==> config.mk <==
export PLATFORM = ihp-sg13g2
export DESIGN_NAME = serial_add_sequencer
export DESIGN_NICKNAME = d
export VERILOG_FILES = /design/src/rtl/serial_add_sequencer_pkg.sv /design/src/rtl/operand_fifo2.sv /design/src/rtl/serial_add_sequencer.sv
export SDC_FILE = /design/constraint.sdc
export NUM_CORES = 1
export LEC_CHECK = 0
export BUFFER_PORTS_ARGS = -buffer_cell sg13g2_buf_2
export CORE_AREA = 22 22 127 130
export CTS_BUF_LIST = sg13g2_buf_2
export DETAILED_ROUTE_END_ITERATION = 12
export DIE_AREA = 0 0 149 152
export PLACE_DENSITY = 0.55
export SLEW_MARGIN = 10
export SYNTH_ARGS = -nofsm -noshare
export SYNTH_HDL_FRONTEND = slang
export SYNTH_SLANG_ARGS = --single-unit
export TNS_END_PERCENT = 5
==> constraint.sdc <==
create_clock -name clk -period 0.8 [get_ports clk]
set_input_delay 0.16 -clock clk [delete_from_list [all_inputs] [get_ports clk]]
set_output_delay 0.16 -clock clk [all_outputs]
set_load 0.02 [all_outputs]
==> src/rtl/serial_add_sequencer_pkg.sv <==
//------------------------------------------------------------------------------
// serial_add_sequencer_pkg
// Shared FSM encoding, default sizing and FIFO occupancy helper.
// Revision: 1.0
//------------------------------------------------------------------------------
`default_nettype none

package serial_add_sequencer_pkg;

    localparam int DEFAULT_WIDTH = 4;
    localparam int DEFAULT_LAT   = DEFAULT_WIDTH + 1;

    typedef enum logic [1:0] {
        ST_IDLE    = 2'd0,
        ST_LAUNCH  = 2'd1,
        ST_WAIT    = 2'd2,
        ST_CAPTURE = 2'd3
    } seq_state_e;

    function automatic logic [1:0] fifo_count_next(
        input logic [1:0] count,
        input logic       push,
        input logic       pop
    );
        logic [1:0] nxt;
        nxt = count;
        case ({push, pop})
            2'b10:   nxt = count + 2'd1;
            2'b01:   nxt = count - 2'd1;
            default: nxt = count;
        endcase
        return nxt;
    endfunction

endpackage

`default_nettype wire

==> src/rtl/operand_fifo2.sv <==
//------------------------------------------------------------------------------
// operand_fifo2
// Two-entry operand FIFO with registered not-full and head-valid flags.
// Revision: 1.0
//------------------------------------------------------------------------------
`default_nettype none

module operand_fifo2
    import serial_add_sequencer_pkg::*;
#(
    parameter int DW = 9
) (
    input  logic          clk,
    input  logic          rst,
    input  logic          push_i,
    input  logic [DW-1:0] data_i,
    input  logic          pop_i,
    output logic [DW-1:0] data_o,
    output logic          ready_o,
    output logic          valid_o,
    output logic          nonempty_o
);

    logic [DW-1:0] mem_q [2];
    logic          wr_ptr_q;
    logic          rd_ptr_q;
    logic [1:0]    count_q;
    logic [1:0]    count_d;
    logic          ready_q;
    logic          valid_q;
    logic          do_push;
    logic          do_pop;

    always_comb begin
        do_push = push_i && ready_q;
        do_pop  = pop_i && (count_q != 2'd0);
        count_d = fifo_count_next(count_q, do_push, do_pop);
    end

    always_ff @(posedge clk) begin
        if (rst) begin
            wr_ptr_q <= 1'b0;
            rd_ptr_q <= 1'b0;
            count_q  <= 2'd0;
            ready_q  <= 1'b1;
            valid_q  <= 1'b0;
        end else begin
            if (do_push) begin
                wr_ptr_q <= ~wr_ptr_q;
            end
            if (do_pop) begin
                rd_ptr_q <= ~rd_ptr_q;
            end
            count_q <= count_d;
            ready_q <= (count_d != 2'd2);
            // A word written into an empty FIFO is offered one cycle later.
            valid_q <= (count_d != 2'd0) && (count_q != 2'd0);
        end
    end

    always_ff @(posedge clk) begin
        if (do_push) begin
            mem_q[wr_ptr_q] <= data_i;
        end
    end

    assign data_o     = mem_q[rd_ptr_q];
    assign ready_o    = ready_q;
    assign valid_o    = valid_q;
    assign nonempty_o = (count_q != 2'd0);

endmodule

`default_nettype wire

==> src/rtl/serial_add_sequencer.sv <==
//------------------------------------------------------------------------------
// serial_add_sequencer
// Buffers operand pairs, launches an external serial adder and holds results.
// Revision: 1.0
//------------------------------------------------------------------------------
`default_nettype none

module serial_add_sequencer
    import serial_add_sequencer_pkg::*;
#(
    parameter int WIDTH = DEFAULT_WIDTH,
    parameter int LAT   = WIDTH + 1
) (
    input  logic             clk,
    input  logic             rst,
    input  logic             in_valid,
    output logic             in_ready,
    input  logic [WIDTH-1:0] in_a,
    input  logic [WIDTH-1:0] in_b,
    input  logic             in_cin,
    output logic             add_start,
    output logic [WIDTH-1:0] add_a,
    output logic [WIDTH-1:0] add_b,
    output logic             add_cin,
    input  logic [WIDTH-1:0] add_sum,
    input  logic             add_cout,
    output logic             res_valid,
    input  logic             res_ready,
    output logic [WIDTH-1:0] res_sum,
    output logic             res_cout,
    output logic             busy
);

    localparam int FIFO_DW = WIDTH * 2 + 1;
    localparam int CNT_W   = $clog2(LAT + 1);

    seq_state_e       state_q;
    logic [CNT_W-1:0] cnt_q;
    logic             add_start_q;
    logic [WIDTH-1:0] add_a_q;
    logic [WIDTH-1:0] add_b_q;
    logic             add_cin_q;
    logic             res_valid_q;
    logic [WIDTH-1:0] res_sum_q;
    logic             res_cout_q;

    logic [FIFO_DW-1:0] fifo_head;
    logic               fifo_ready;
    logic               fifo_valid;
    logic               fifo_nonempty;
    logic [WIDTH-1:0]   head_a;
    logic [WIDTH-1:0]   head_b;
    logic               head_cin;
    logic               res_fire;
    logic               launch_ok;

    operand_fifo2 #(
        .DW(FIFO_DW)
    ) u_fifo (
        .clk        (clk),
        .rst        (rst),
        .push_i     (in_valid),
        .data_i     ({in_cin, in_b, in_a}),
        .pop_i      (launch_ok),
        .data_o     (fifo_head),
        .ready_o    (fifo_ready),
        .valid_o    (fifo_valid),
        .nonempty_o (fifo_nonempty)
    );

    assign {head_cin, head_b, head_a} = fifo_head;

    // A held result that is draining this cycle does not block the next launch.
    assign res_fire  = res_valid_q && res_ready;
    assign launch_ok = (state_q == ST_IDLE) && fifo_valid && (!res_valid_q || res_ready);

    always_ff @(posedge clk) begin
        if (rst) begin
            state_q     <= ST_IDLE;
            cnt_q       <= '0;
            add_start_q <= 1'b0;
            add_a_q     <= '0;
            add_b_q     <= '0;
            add_cin_q   <= 1'b0;
            res_valid_q <= 1'b0;
            res_sum_q   <= '0;
            res_cout_q  <= 1'b0;
        end else begin
            add_start_q <= 1'b0;
            if (res_fire) begin
                res_valid_q <= 1'b0;
            end
            case (state_q)
                ST_IDLE: begin
                    if (launch_ok) begin
                        state_q     <= ST_LAUNCH;
                        add_start_q <= 1'b1;
                        add_a_q     <= head_a;
                        add_b_q     <= head_b;
                        add_cin_q   <= head_cin;
                    end
                end
                ST_LAUNCH: begin
                    if (LAT > 1) begin
                        cnt_q   <= CNT_W'(LAT - 1);
                        state_q <= ST_WAIT;
                    end else begin
                        state_q <= ST_CAPTURE;
                    end
                end
                ST_WAIT: begin
                    if (cnt_q <= CNT_W'(1)) begin
                        cnt_q   <= '0;
                        state_q <= ST_CAPTURE;
                    end else begin
                        cnt_q <= cnt_q - CNT_W'(1);
                    end
                end
                ST_CAPTURE: begin
                    res_sum_q   <= add_sum;
                    res_cout_q  <= add_cout;
                    res_valid_q <= 1'b1;
                    state_q     <= ST_IDLE;
                end
                default: begin
                    state_q <= ST_IDLE;
                end
            endcase
        end
    end

    assign in_ready  = fifo_ready;
    assign add_start = add_start_q;
    assign add_a     = add_a_q;
    assign add_b     = add_b_q;
    assign add_cin   = add_cin_q;
    assign res_valid = res_valid_q;
    assign res_sum   = res_sum_q;
    assign res_cout  = res_cout_q;
    assign busy      = (state_q != ST_IDLE) || fifo_nonempty;

endmodule

`default_nettype wire
==> implementation parameters, run 1 <==
Parameter                              Value

Status
  Result of the run    finished with violations
  Failing checks    negative setup slack

Setup path
  CP bufs+invs    2
  Worst setup slack for register-to-register paths    -90 ps
  Kind of end point of the critical path    primary output
  Type of the worst setup path    reg2out
  Crit-path leading delay family    flip-flops
  Startpoint type of the worst setup path    flop
  Cell type of the slowest stage on the worst timing path    sg13g2_dfrbpq_1
  Instance count on the critical path    4
  Required time at the worst-slack endpoint    640 ps
  Number of cells traversed by the worst register-to-register path    6
  Peak fanout along the critical path    4
  CP Cell Sequence    nor2_2 > buf_1 > nand2b_1 > buf_2
  Crit-path max cell delay    around 200 ps
  Critical Path AT    just under 800 ps

Power and ir drop
  PwrDens    between 1000 and 1500 nW/um^2
  Worst-case vdd ir drop    9140 uV
  P_leak    400 nW
  Total Power Consumption    5.22 mW

STA
  Fin crit share    117%
  Worst max-slew margin expressed relative to the limit    roughly nine tenths
  Final number of hold-violating endpoints    0
  Unrepaired setup endpoints after global routing    true
  Final critical delay including setup and external delays    936 ps
  Count of pins over their slew limit    0
  Post-route setup slack    -136 ps
  Max-fanout violation count    0
  Max Clk Rate    1.07 GHz
  Worst slew pin tran    ~230 ps
  Final number of setup-violating endpoints    17
  Fin Clk Skew    10.1 ps

Clock tree
  Clk sinks    between 40 and 50
  Cell at the root of the clock tree    sg13g2_buf_2
  Worst-skew pair later-pin latency    between 200 and 300 ps
  Worst-path clk slew    approximately 70 ps
  Buffer levels on the longest clock path    2
  Num CTS Buffers    9
  H-tree depth reported by CTS    3
  CTS tree    done

Yosys
  Post-Syn Area per Cell    19.8 um^2
  Synthesized area    3830 um^2
  Total of warnings raised by yosys    1
  Top FF cell, synth    sg13g2_dfrbpq_1
  Post-Syn Instances    193
  Post-synth cell types    30
  Number of flip-flops and latches in the synthesized netlist    45
  Share of the yosys chip area belonging to registers    57.6%

Floorplanning
  Chip height    152 um
  Effective utilization at floorplan    34.6%
  Tap cell count    0
  X dimension of the die    149 um
  Site Rows    28
  Placeable Area    between 10,000 and 15,000 um^2
  Count of boundary I/O pins    36
  Full die area    22,600 um^2

Cells and area
  Area growth, synth to finish    31.9%
  Ratio of cells with drive above 1 in the final layout    29.8%
  Total Nets Final    about 330
  Post-route core utilization    45.6%
  Antenna fix cells    0
  Final std cell area, no fill    5050 um^2

Routing
  Overall via count from detail_route    1,585
  Routed via count divided by cell count    5.08
  Average wire per cell in the routed design    21.2 um
  DRC violation count after routing    0
  First-iteration detailed-routing DRC count    82
  DR pass1 iterations    4
  Final WL    6600 um
  DRT antenna net count    0

Global route
  Number of antenna violations at the first check in global routing    0
  Vias in the first global route    approximately 1.7k
  Pin count of the biggest net entering global routing    9
  Total GRT Usage    under 10%
  Wire length of the first global-routing pass    10,400 um
  Remaining Overflow, GRT    0

Worst hold path
  Path type of the worst min-delay path    in2reg
  Hold path cells    3

Placed design
  Post-detail-place hpwl    between 4000 and 5000 um
  Post-place instance area    4670 um^2
  Total of buffers placed on input and output ports    35
  Final weighted congestion in routability-driven placement    between 0.4 and 0.5

Run
  Max-cap violations    0
worst reg2reg max path, stage delays in order (launching register included):
cell	delay [ps]
sg13g2_dfrbpq_1	200
sg13g2_nor2_2	80
sg13g2_buf_1	80
sg13g2_and3_2	180
sg13g2_buf_8	100
sg13g2_nand3_1	80
sg13g2_nand4_1	50
cells in the mapped netlist, drive strengths merged (2+ instances only):
master	number	share of area (%)
nand3	5	1.2
and2	3	0.71
mux2	27	13
buf	13	4.4
nand4	3	0.85
dfrbpq	45	58
nor2	28	5.4
nand2b	6	1.4
nor4	6	2.0
o21ai	4	0.95
nand2	16	3.1
inv	3	0.43
nor3	12	3.0
xnor2	2	0.76
a21oi	12	2.8
what timing repair did:
| action | in CTS | in global routing |
|---|---|---|
| endpoints found under the setup margin | 40 | 50 |
| setup buffers | 6 | 1 |
| hold buffers | 0 | 0 |
| pin swaps | 7 | 4 |
| gates resized for setup | 15 | 22 |
kinds of logic (layout without fill, tap and decap cells):
family / after synthesis / count (layout) / share of synthesized area, %
buffers and inverters: 16 / 91 / 4.79
and+or+nand+nor: 83 / 83 / 19.0
DFF: 45 / 45 / 57.6
xor gates and xnor gates: 3 / 3 / 1.14
AOI/OAI and AO/OA: 18 / 18 / 4.50
other: 1 / 45 / 0.190
muxes: 27 / 27 / 12.8
per-layer routing:
metal	vias to the layer above	routed length [um]	global-route usage [%]
Metal1	888	-	-
Metal2	678	3520	10.2
Metal3	15	3030	6.86
Metal4	4	43	0
Metal5	-	7	0
area by class of cell:
cell class	count	area (um^2)
flip-flops and latches	45	2210
multi-input cells	131	1520
clock inverters	3	16.3
repair buffers	76	867
tie cells	45	327
clock buffers	9	81.6
inverters	3	16.3
fillers	684	6030
per-stage QoR:
step | TNS, ps | cells | hold WS, ps | worst slack (ps)
after floorplan | -505 | 237 | 266 | -26.0
after global placement | -2510 | 293 | 288 | -138
after detailed placement | -2940 | 293 | 294 | -204
after CTS | -1150 | 311 | 47.5 | -173
after global routing | -2660 | 312 | 21.5 | -240
final | -1010 | 312 | 63.7 | -136
registers in the layout, summed over array words and instances, names as in the netlist:
register and cells:
u_fifo.count_q 2, state_q 2, add_start 1, res_sum 4
u_fifo.wr_ptr_q 1, add_b 4, add_cin 1, u_fifo.valid_o 1
cnt_q 3, add_a 4, u_fifo.mem_q 18, res_valid 1
u_fifo.rd_ptr_q 1, u_fifo.ready_o 1, res_cout 1
path summary, 6_finish.rpt:
kind	from	to
worst max-delay path	state_q[0]$_SDFFE_PP0P_	busy
worst min-delay path	add_sum[3]	res_sum[3]$_SDFFE_PP0P_
worst max register to register	state_q[0]$_SDFFE_PP0P_	u_fifo.count_q[0]$_SDFF_PP0_
worst min register to register	res_sum[2]$_SDFFE_PP0P_	res_sum[2]$_SDFFE_PP0P_
power breakdown:
group          internal (mW)  switching (mW)
logic                  0.509           0.381
clock network          0.234           0.485
registers               3.48           0.126
layout by cell type (no fill, tap or decap), types with 6 or more instances in the layout:
| cell | synthesis | layout |
|---|---|---|
| sg13g2_a21oi_1 | 12 | 10 |
| sg13g2_buf_1 | 3 | 21 |
| sg13g2_buf_2 | 5 | 50 |
| sg13g2_buf_8 | 3 | 12 |
| sg13g2_dfrbpq_1 | 45 | 40 |
| sg13g2_inv_1 | 3 | 6 |
| sg13g2_mux2_1 | 27 | 27 |
| sg13g2_nand2_1 | 15 | 14 |
| sg13g2_nor2_1 | 27 | 18 |
| sg13g2_nor2_2 | 1 | 10 |
| sg13g2_nor3_1 | 11 | 9 |
| sg13g2_tiehi | 1 | 45 |
No activity file was read; power rests on OpenSTA's default activity.
==> inputs of run 2 (changes only) <==
REMOVE_ABC_BUFFERS = 1   (was not set)
==> implementation parameters, run 2 (synthesis results as in run 1) <==
Parameter                              Value

Status
  Result of the run    finished with violations
  Failing checks    negative setup slack

Worst hold path
  Hold path cells    3 (unchanged)
  Worst hold endpoint    res_sum[2]$_SDFFE_PP0P_
  Hold Startpoint    add_sum[2]
  Path type of the worst min-delay path    in2reg

Floorplanning
  X dimension of the die    149 um (unchanged)
  Site Rows    28 (unchanged)
  Placeable Area    11,100 um^2 (unchanged)
  Chip height    152 um (unchanged)
  Tap cell count    0 (unchanged)
  Effective utilization at floorplan    34.6% (unchanged)
  Full die area    22,600 um^2 (unchanged)
  Count of boundary I/O pins    36 (unchanged)

Power and ir drop
  Internal power contribution    4.20 mW (-0.69%)
  Switching share of total power    19.0% (+0.028 points)
  Seq pwr share    69.6% (+0.4 points)
  Worst-case vdd ir drop    8480 uV (-7.2%)
  Combinational fraction of design power    16.2% (-0.9 points)
  P_leak    406 nW (+1.6%)
  Share of total power in the clock network    14.1% (+0.3 points)
  PwrDens    1050 nW/um^2 (+1.8%)
  Net switching power of the design    987 uW (-0.51%)

Setup path
  RR Startpoint    state_q[1]$_SDFFE_PP0P_
  Peak fanout along the critical path    4 (unchanged)
  Type of the worst setup path    reg2out
  Critical Path AT    790 ps (about the same)
  Reg2Reg Capture Point    u_fifo.ready_o$_SDFF_PP1_
  Kind of end point of the critical path    primary output
  Required time at the worst-slack endpoint    640 ps (about the same)
  Number of cells traversed by the worst register-to-register path    6 (unchanged)
  Worst setup slack for register-to-register paths    -130 ps (-40 ps)
  Startpoint type of the worst setup path    flop

Global route
  Number of antenna violations at the first check in global routing    0 (unchanged)
  Pin count of the biggest net entering global routing    9 (unchanged)
  Vias in the first global route    1,702 (-0.12%)
  Remaining Overflow, GRT    0 (unchanged)
  Wire length of the first global-routing pass    10,500 um (+1.2%)
  Total GRT Usage    4.27% (+0.093 points)

Clock tree
  Clk sinks    45 (unchanged)
  Num CTS Buffers    9 (unchanged)
  Cell at the root of the clock tree    sg13g2_buf_2
  Buffer levels on the longest clock path    2 (unchanged)
  CTS tree    done
  Worst-skew pair later-pin latency    270 ps (about the same)
  Worst-path clk slew    70 ps (about the same)
  H-tree depth reported by CTS    3 (unchanged)

Routing
  First-iteration detailed-routing DRC count    100 (+22%)
  DR pass1 iterations    4 (unchanged)
  Routed via count divided by cell count    5.03 (-1.0%)
  DRC violation count after routing    0 (unchanged)
  Average wire per cell in the routed design    21.1 um (-0.29%)
  Final WL    6580 um (-0.29%)
  Overall via count from detail_route    1,569 (-1.0%)
  DRT antenna net count    0 (unchanged)

Cells and area
  Largest Register    u_fifo.mem_q
  Most frequent cells in the layout    53 x sg13g2_buf_2, 45 x sg13g2_tiehi, 37 x sg13g2_dfrbpq_1
  Flip-flop count of the largest register after layout    18 (unchanged)
  Ratio of cells with drive above 1 in the final layout    28.8% (-0.96 points)
  Most common library cell in the layout ignoring fill and taps    sg13g2_buf_2
  Total Nets Final    329 (unchanged)
  Count of fill cells added during filler insertion    676 (-1.2%)
  Area growth, synth to finish    28.7%
  Antenna fix cells    0 (unchanged)

STA
  Worst max-slew margin expressed relative to the limit    94.2% (+3.2 points)
  Max Clk Rate    1.05 GHz (-1.6%)
  Worst slew pin tran    145 ps (-81.2 ps)
  Final number of setup-violating endpoints    18 (+1)
  Count of pins over their slew limit    0 (unchanged)
  Fin crit share    119% (+1.9 points)
  Unrepaired setup endpoints after global routing    true
  Post-route setup slack    -151 ps (-15.3 ps)
  Fin Clk Skew    7.48 ps (-2.60 ps)
  Max-fanout violation count    0 (unchanged)
  Tightest hold margin    56.8 ps (-6.91 ps)
  Final number of hold-violating endpoints    0 (unchanged)
  Final critical delay including setup and external delays    951 ps (+15.3 ps)

Placed design
  Post-detail-place hpwl    5070 um (+2.2%)
  Worst setup slack after placement    -169 ps (+34.6 ps)
  Final weighted congestion in routability-driven placement    0.501 (+0.22%)
  Total of buffers placed on input and output ports    35 (unchanged)

Run
  Max-cap violations    0 (unchanged)
-- run 2: cell types whose count changed in the layout (fill, tap and decap cells not counted), moves of 3 or more --
cell	before	now
sg13g2_dfrbpq_2	5	8
sg13g2_nor2_2	10	7
sg13g2_buf_4	1	4
sg13g2_nor2_1	18	21
sg13g2_buf_8	12	7
sg13g2_dfrbpq_1	40	37
sg13g2_buf_2	50	53
-- run 2: critical path: stages, from the launching register on --
cell and delay (ps):
sg13g2_dfrbpq_1 200, sg13g2_nor2_2 80, sg13g2_buf_1 80, sg13g2_nand2b_1 60, sg13g2_buf_2 100
-- run 2: cell type report --
cell class	instances	area [um^2]	share of cell area, %
Sequential cell	45	2220	45.0
Tie cell	45	327	6.63
Timing Repair Buffer	76	775	15.7
Inverter	3	16.3	0.331
Clock buffer	9	81.6	1.66
Clock inverter	3	16.3	0.331
Multi-Input combinational cell	131	1490	30.3
-- run 2: through the flow --
step | area [um^2] | TNS [ps] | util [%] | power [mW] | instances
global route | 4930 | -3510 | 44.5 | 5.44 | 312
finish | 4930 | -1350 | 44.5 | 5.19 | 312
CTS | 4800 | -1440 | 43.3 | 5.18 | 309
global placement | 4620 | -3140 | 41.7 | 4.42 | 295
detailed placement | 4620 | -3350 | 41.7 | 4.43 | 295
floorplan | 3980 | -7530 | - | 4.11 | 224
-- run 2: how the worst max path moves through the flow --
stage                            start                           end  slack, ps  cells past startpoint
3_5_place_dp                 res_ready          add_cin$_SDFFE_PP0P_       -170                      6
6_report       state_q[1]$_SDFFE_PP0P_                          busy       -150                      4
3_3_place_gp                 res_ready          add_cin$_SDFFE_PP0P_       -140                      6
2_1_floorplan  state_q[0]$_SDFFE_PP0P_  u_fifo.count_q[1]$_SDFF_PP0_       -370                      4
4_1_cts        state_q[1]$_SDFFE_PP0P_                          busy       -170                      4
5_1_grt        state_q[1]$_SDFFE_PP0P_                          busy       -230                      4
-- run 2: power groups by stage --
stage                     clock network (mW)  logic, mW  registers, mW
after detailed placement                   0      0.764           3.67
after global placement                     0      0.757           3.66
after CTS                              0.775      0.798           3.60
final                                  0.731      0.843           3.61
after floorplan                            0      0.437           3.68
after global routing                   0.870      0.935           3.63
-- run 2: metal layers --
metal,track usage (%),vias up,wire length [um]
Metal1,-,891,-
Metal2,10.1,664,3350
Metal3,7.25,14,3140
Metal4,0,0,93
Metal5,0,-,0
-- run 2: timing repair --
| item | in CTS | in global routing |
|---|---|---|
| pin swaps | 15 | 6 |
| setup endpoints to repair | 44 | 47 |
| resized for setup | 15 | 20 |
| hold endpoints to repair | 0 | 0 |
| hold buffers | 0 | 0 |
| setup buffers | 2 | 4 |
| cloned | 0 | 0 |
==> inputs of run 3 (changes only) <==
ABC_AREA = 1   (was not set)
CORE_AREA = 22 22 123 126   (was 22 22 127 130)
DIE_AREA = 0 0 145 148   (was 0 0 149 152)
PLACE_DENSITY = 0.56   (was 0.55)
==> implementation parameters, run 3 <==
Parameter                              Value

Floorplanning
  Tap cell count    0 (unchanged)
  Effective utilization at floorplan    34.8% (+0.26 points)
  Site Rows    27 (-3.6%)
  X dimension of the die    145 um (-2.7%)
  Full die area    21,500 um^2 (-5.2%)
  Chip height    148 um (-2.6%)
  Count of boundary I/O pins    36 (unchanged)
  Placeable Area    10,300 um^2 (-7.1%)

Clock tree
  Num CTS Buffers    9 (unchanged)
  Worst-path clk slew    70 ps (about the same)
  Clk sinks    45 (unchanged)
  CTS tree    done
  Worst-skew pair later-pin latency    260 ps (about the same)
  Cell at the root of the clock tree    sg13g2_buf_2
  Buffer levels on the longest clock path    2 (unchanged)
  H-tree depth reported by CTS    3 (unchanged)

Cells and area
  Post-route insts no fill    330 (+5.8%)
  Antenna fix cells    0 (unchanged)
  Most common library cell in the layout ignoring fill and taps    sg13g2_buf_2
  Count of fill cells added during filler insertion    642 (-5.0%)
  Footprint of the flip-flops and latches    2210 um^2 (-0.25%)
  Ratio of cells with drive above 1 in the final layout    26.1% (-2.8 points)
  Flip-flop count of the largest register after layout    18 (unchanged)
  Most frequent cells in the layout    53 x sg13g2_buf_2, 45 x sg13g2_tiehi, 40 x sg13g2_dfrbpq_1
  Final std cell area, no fill    4660 um^2 (-5.5%)
  Area of the multi-input gates    1200 um^2 (-20%)
  Total Nets Final    347 (+5.5%)
  Largest Register    u_fifo.mem_q
  Area growth, synth to finish    30.0%

STA
  Count of pins over their slew limit    0 (unchanged)
  Final critical delay including setup and external delays    957 ps (+6.07 ps)
  Max Clk Rate    1.04 GHz (-0.63%)
  Final number of hold-violating endpoints    0 (unchanged)
  Worst slew pin tran    191 ps (+45.7 ps)
  Unrepaired setup endpoints after global routing    true
  Final number of setup-violating endpoints    24 (+6)
  Max-fanout violation count    0 (unchanged)
  Worst max-slew margin expressed relative to the limit    92.4% (-1.8 points)
  Fin crit share    120% (+0.76 points)
  Tightest hold margin    83.6 ps (+26.8 ps)
  Fin Clk Skew    5.33 ps (-2.15 ps)
  Post-route setup slack    -157 ps (-6.07 ps)

Setup path
  CP Cell Sequence    nor2_2 > nand3_1 > nor2_2 > nand3_1 > nand3_1 > nand2_2 > nor2_2 > nand2_2
  Peak fanout along the critical path    3 (-1)
  Cell type of the slowest stage on the worst timing path    sg13g2_dfrbpq_2
  Crit-path leading delay family    simple AND/OR/NAND/NOR gates
  Worst setup slack for register-to-register paths    -160 ps (-30 ps)
  Crit-path max cell delay    210 ps (about the same)
  Kind of end point of the critical path    flop
  Critical Path AT    1110 ps (+320 ps)
  Startpoint type of the worst setup path    flop
  Type of the worst setup path    reg2reg
  CP bufs+invs    0 (-2)
  Required time at the worst-slack endpoint    950 ps (+310 ps)

Yosys
  Largest family of logic cells by synthesized area    compound AO/OA/AOI/OAI gates
  Top FF cell, synth    sg13g2_dfrbpq_1
  Proportion of netlist area held by the largest area contributor    61.6% (+3.9 points)
  Cell type with the largest total area after synthesis    sg13g2_dfrbpq_1
  Number of flip-flops and latches in the synthesized netlist    45 (unchanged)
  Post-Syn Instances    209 (+8.3%)
  Most frequent cells after synthesis    45 x sg13g2_dfrbpq_1, 38 x sg13g2_a21oi_1, 25 x sg13g2_inv_1
  XOR/XNOR share of the synthesized area    1.62% (+0.48 points)
  Top-count cell post-synth    sg13g2_dfrbpq_1
  Share of the yosys chip area belonging to registers    61.6% (+3.9 points)
  Post-Syn Area per Cell    17.1 um^2 (-14%)
  Top post-synthesis cells by area    sg13g2_dfrbpq_1 62%, sg13g2_a21oi_1 9.6%, sg13g2_o21ai_1 6.1%, sg13g2_inv_1 3.8%, sg13g2_nor2_1 3.6%
  Post-synth cell types    19 (-37%)
  Synthesized area    3580 um^2 (-6.4%)
  Complex-gate fraction of the synthesized area    16.0% (+12 points)
  Total of warnings raised by yosys    1 (unchanged)
  Simple-gate portion of the synthesized area    14.3% (-4.6 points)
  Mux cell area share after synthesis    0% (-13 points)

Global route
  Wire length of the first global-routing pass    9780 um (-6.8%)
  Pin count of the biggest net entering global routing    9 (unchanged)
  Total GRT Usage    4.14% (-0.13 points)
  Vias in the first global route    1,734 (+1.9%)
  Number of antenna violations at the first check in global routing    0 (unchanged)
  Remaining Overflow, GRT    0 (unchanged)

Routing
  DRC violation count after routing    0 (unchanged)
  Routed via count divided by cell count    4.85 (-3.5%)
  First-iteration detailed-routing DRC count    58 (-42%)
  DR pass1 iterations    4 (unchanged)
  Average wire per cell in the routed design    18.1 um (-14%)
  DRT antenna net count    0 (unchanged)
  Overall via count from detail_route    1,601 (+2.0%)
  Final WL    5990 um (-9.1%)

Power and ir drop
  Net switching power of the design    1.21 mW (+23%)
  Worst-case vdd ir drop    12,500 uV (+48%)
  Seq pwr share    67.8% (-1.8 points)
  PwrDens    1190 nW/um^2 (+13%)
  P_leak    369 nW (-9.3%)
  Share of total power in the clock network    13.1% (-1.0 points)
  Internal power contribution    4.31 mW (+2.7%)
  Switching share of total power    21.9% (+2.9 points)
  Combinational fraction of design power    19.1% (+2.9 points)
  Total Power Consumption    5.52 mW (+6.4%)

Status
  Failing checks    negative setup slack
  Result of the run    finished with violations

Placed design
  Post-place instance area    4470 um^2 (-3.2%)
  Total of buffers placed on input and output ports    35 (unchanged)
  Final weighted congestion in routability-driven placement    0.510 (+1.8%)
  Post-detail-place hpwl    4660 um (-8.0%)
  Placed Cells incl. Taps    316 (+7.1%)

Worst hold path
  Path type of the worst min-delay path    in2reg

Run
  Max-cap violations    0 (unchanged)
## run 3: cell types whose count changed in the layout (fill, tap and decap cells not counted), sizes merged, moves of 8 or more
cell   change
a21oi     +26
mux2      -27
nor3       -8
nor2b      +9
o21ai     +20
inv       +23
## run 3: metrics by stage
step | utilization, % | setup WS [ps] | TNS, ps
finish | 45.3 | -157 | -1910
global route | 45.3 | -236 | -4520
CTS | 45.0 | -173 | -2380
detailed placement | 43.5 | -173 | -2500
global placement | 43.5 | -145 | -2010
floorplan | - | -134 | -1560
## run 3: worst paths after layout
path,startpoint,endpoint,cells past startpoint
worst min-delay path,in_a[1],u_fifo.mem_q[1][1]$_DFFE_PP_,3
worst min register to register,res_sum[3]$_SDFFE_PP0P_,res_sum[3]$_SDFFE_PP0P_,2
worst max register to register,state_q[0]$_SDFFE_PP0P_,u_fifo.ready_o$_SDFF_PP1_,8
worst max-delay path,state_q[0]$_SDFFE_PP0P_,u_fifo.ready_o$_SDFF_PP1_,8
## run 3: final cells by class
type	instances	share of cell area [%]
clock inverter	3	0.351
inverter	26	3.16
tie	45	7.01
multi-input combinational	129	25.7
sequential	45	47.5
clock buffer	9	1.75
timing repair buffer	73	14.5
## run 3: routing by layer
layer   global-route usage (%)  up-vias  wire length [um]
Metal1                       -      907                 -
Metal2                    9.40      682              2990
Metal3                    7.32       12              2950
Metal4                  0.0881        0                47
Metal5                       0        -                 0
## run 3: repair_timing
action	4_1_cts	5_1_grt
pin swaps	6	4
setup buffers	2	0
cloned	0	0
hold buffers	0	0
gates resized for setup	12	9
setup endpoints to repair	36	45
## run 3: power groups by stage
stage / Clock [mW] / Combinational, mW / Sequential [mW]
CTS: 0.768 / 1.05 / 3.74
finish: 0.722 / 1.05 / 3.74
global placement: 0 / 1.02 / 3.78
global route: 0.846 / 1.20 / 3.77
floorplan: 0 / 0.514 / 3.83
detailed placement: 0 / 1.02 / 3.79
## run 3: cell families (layout without fill, tap and decap cells)
logic type | after synthesis | after routing
AOI/OAI and AO/OA | 63 | 63
xor gates and xnor gates | 4 | 4
buffers and inverters | 34 | 111
DFF | 45 | 45
other | 1 | 45
and+or+nand+nor | 62 | 62
## run 3: tightest hold or removal path, delay by kind of cell
family	cells	cell delay, ps
AO/OA/AOI/OAI	1	50
buffers and inverters	2	100
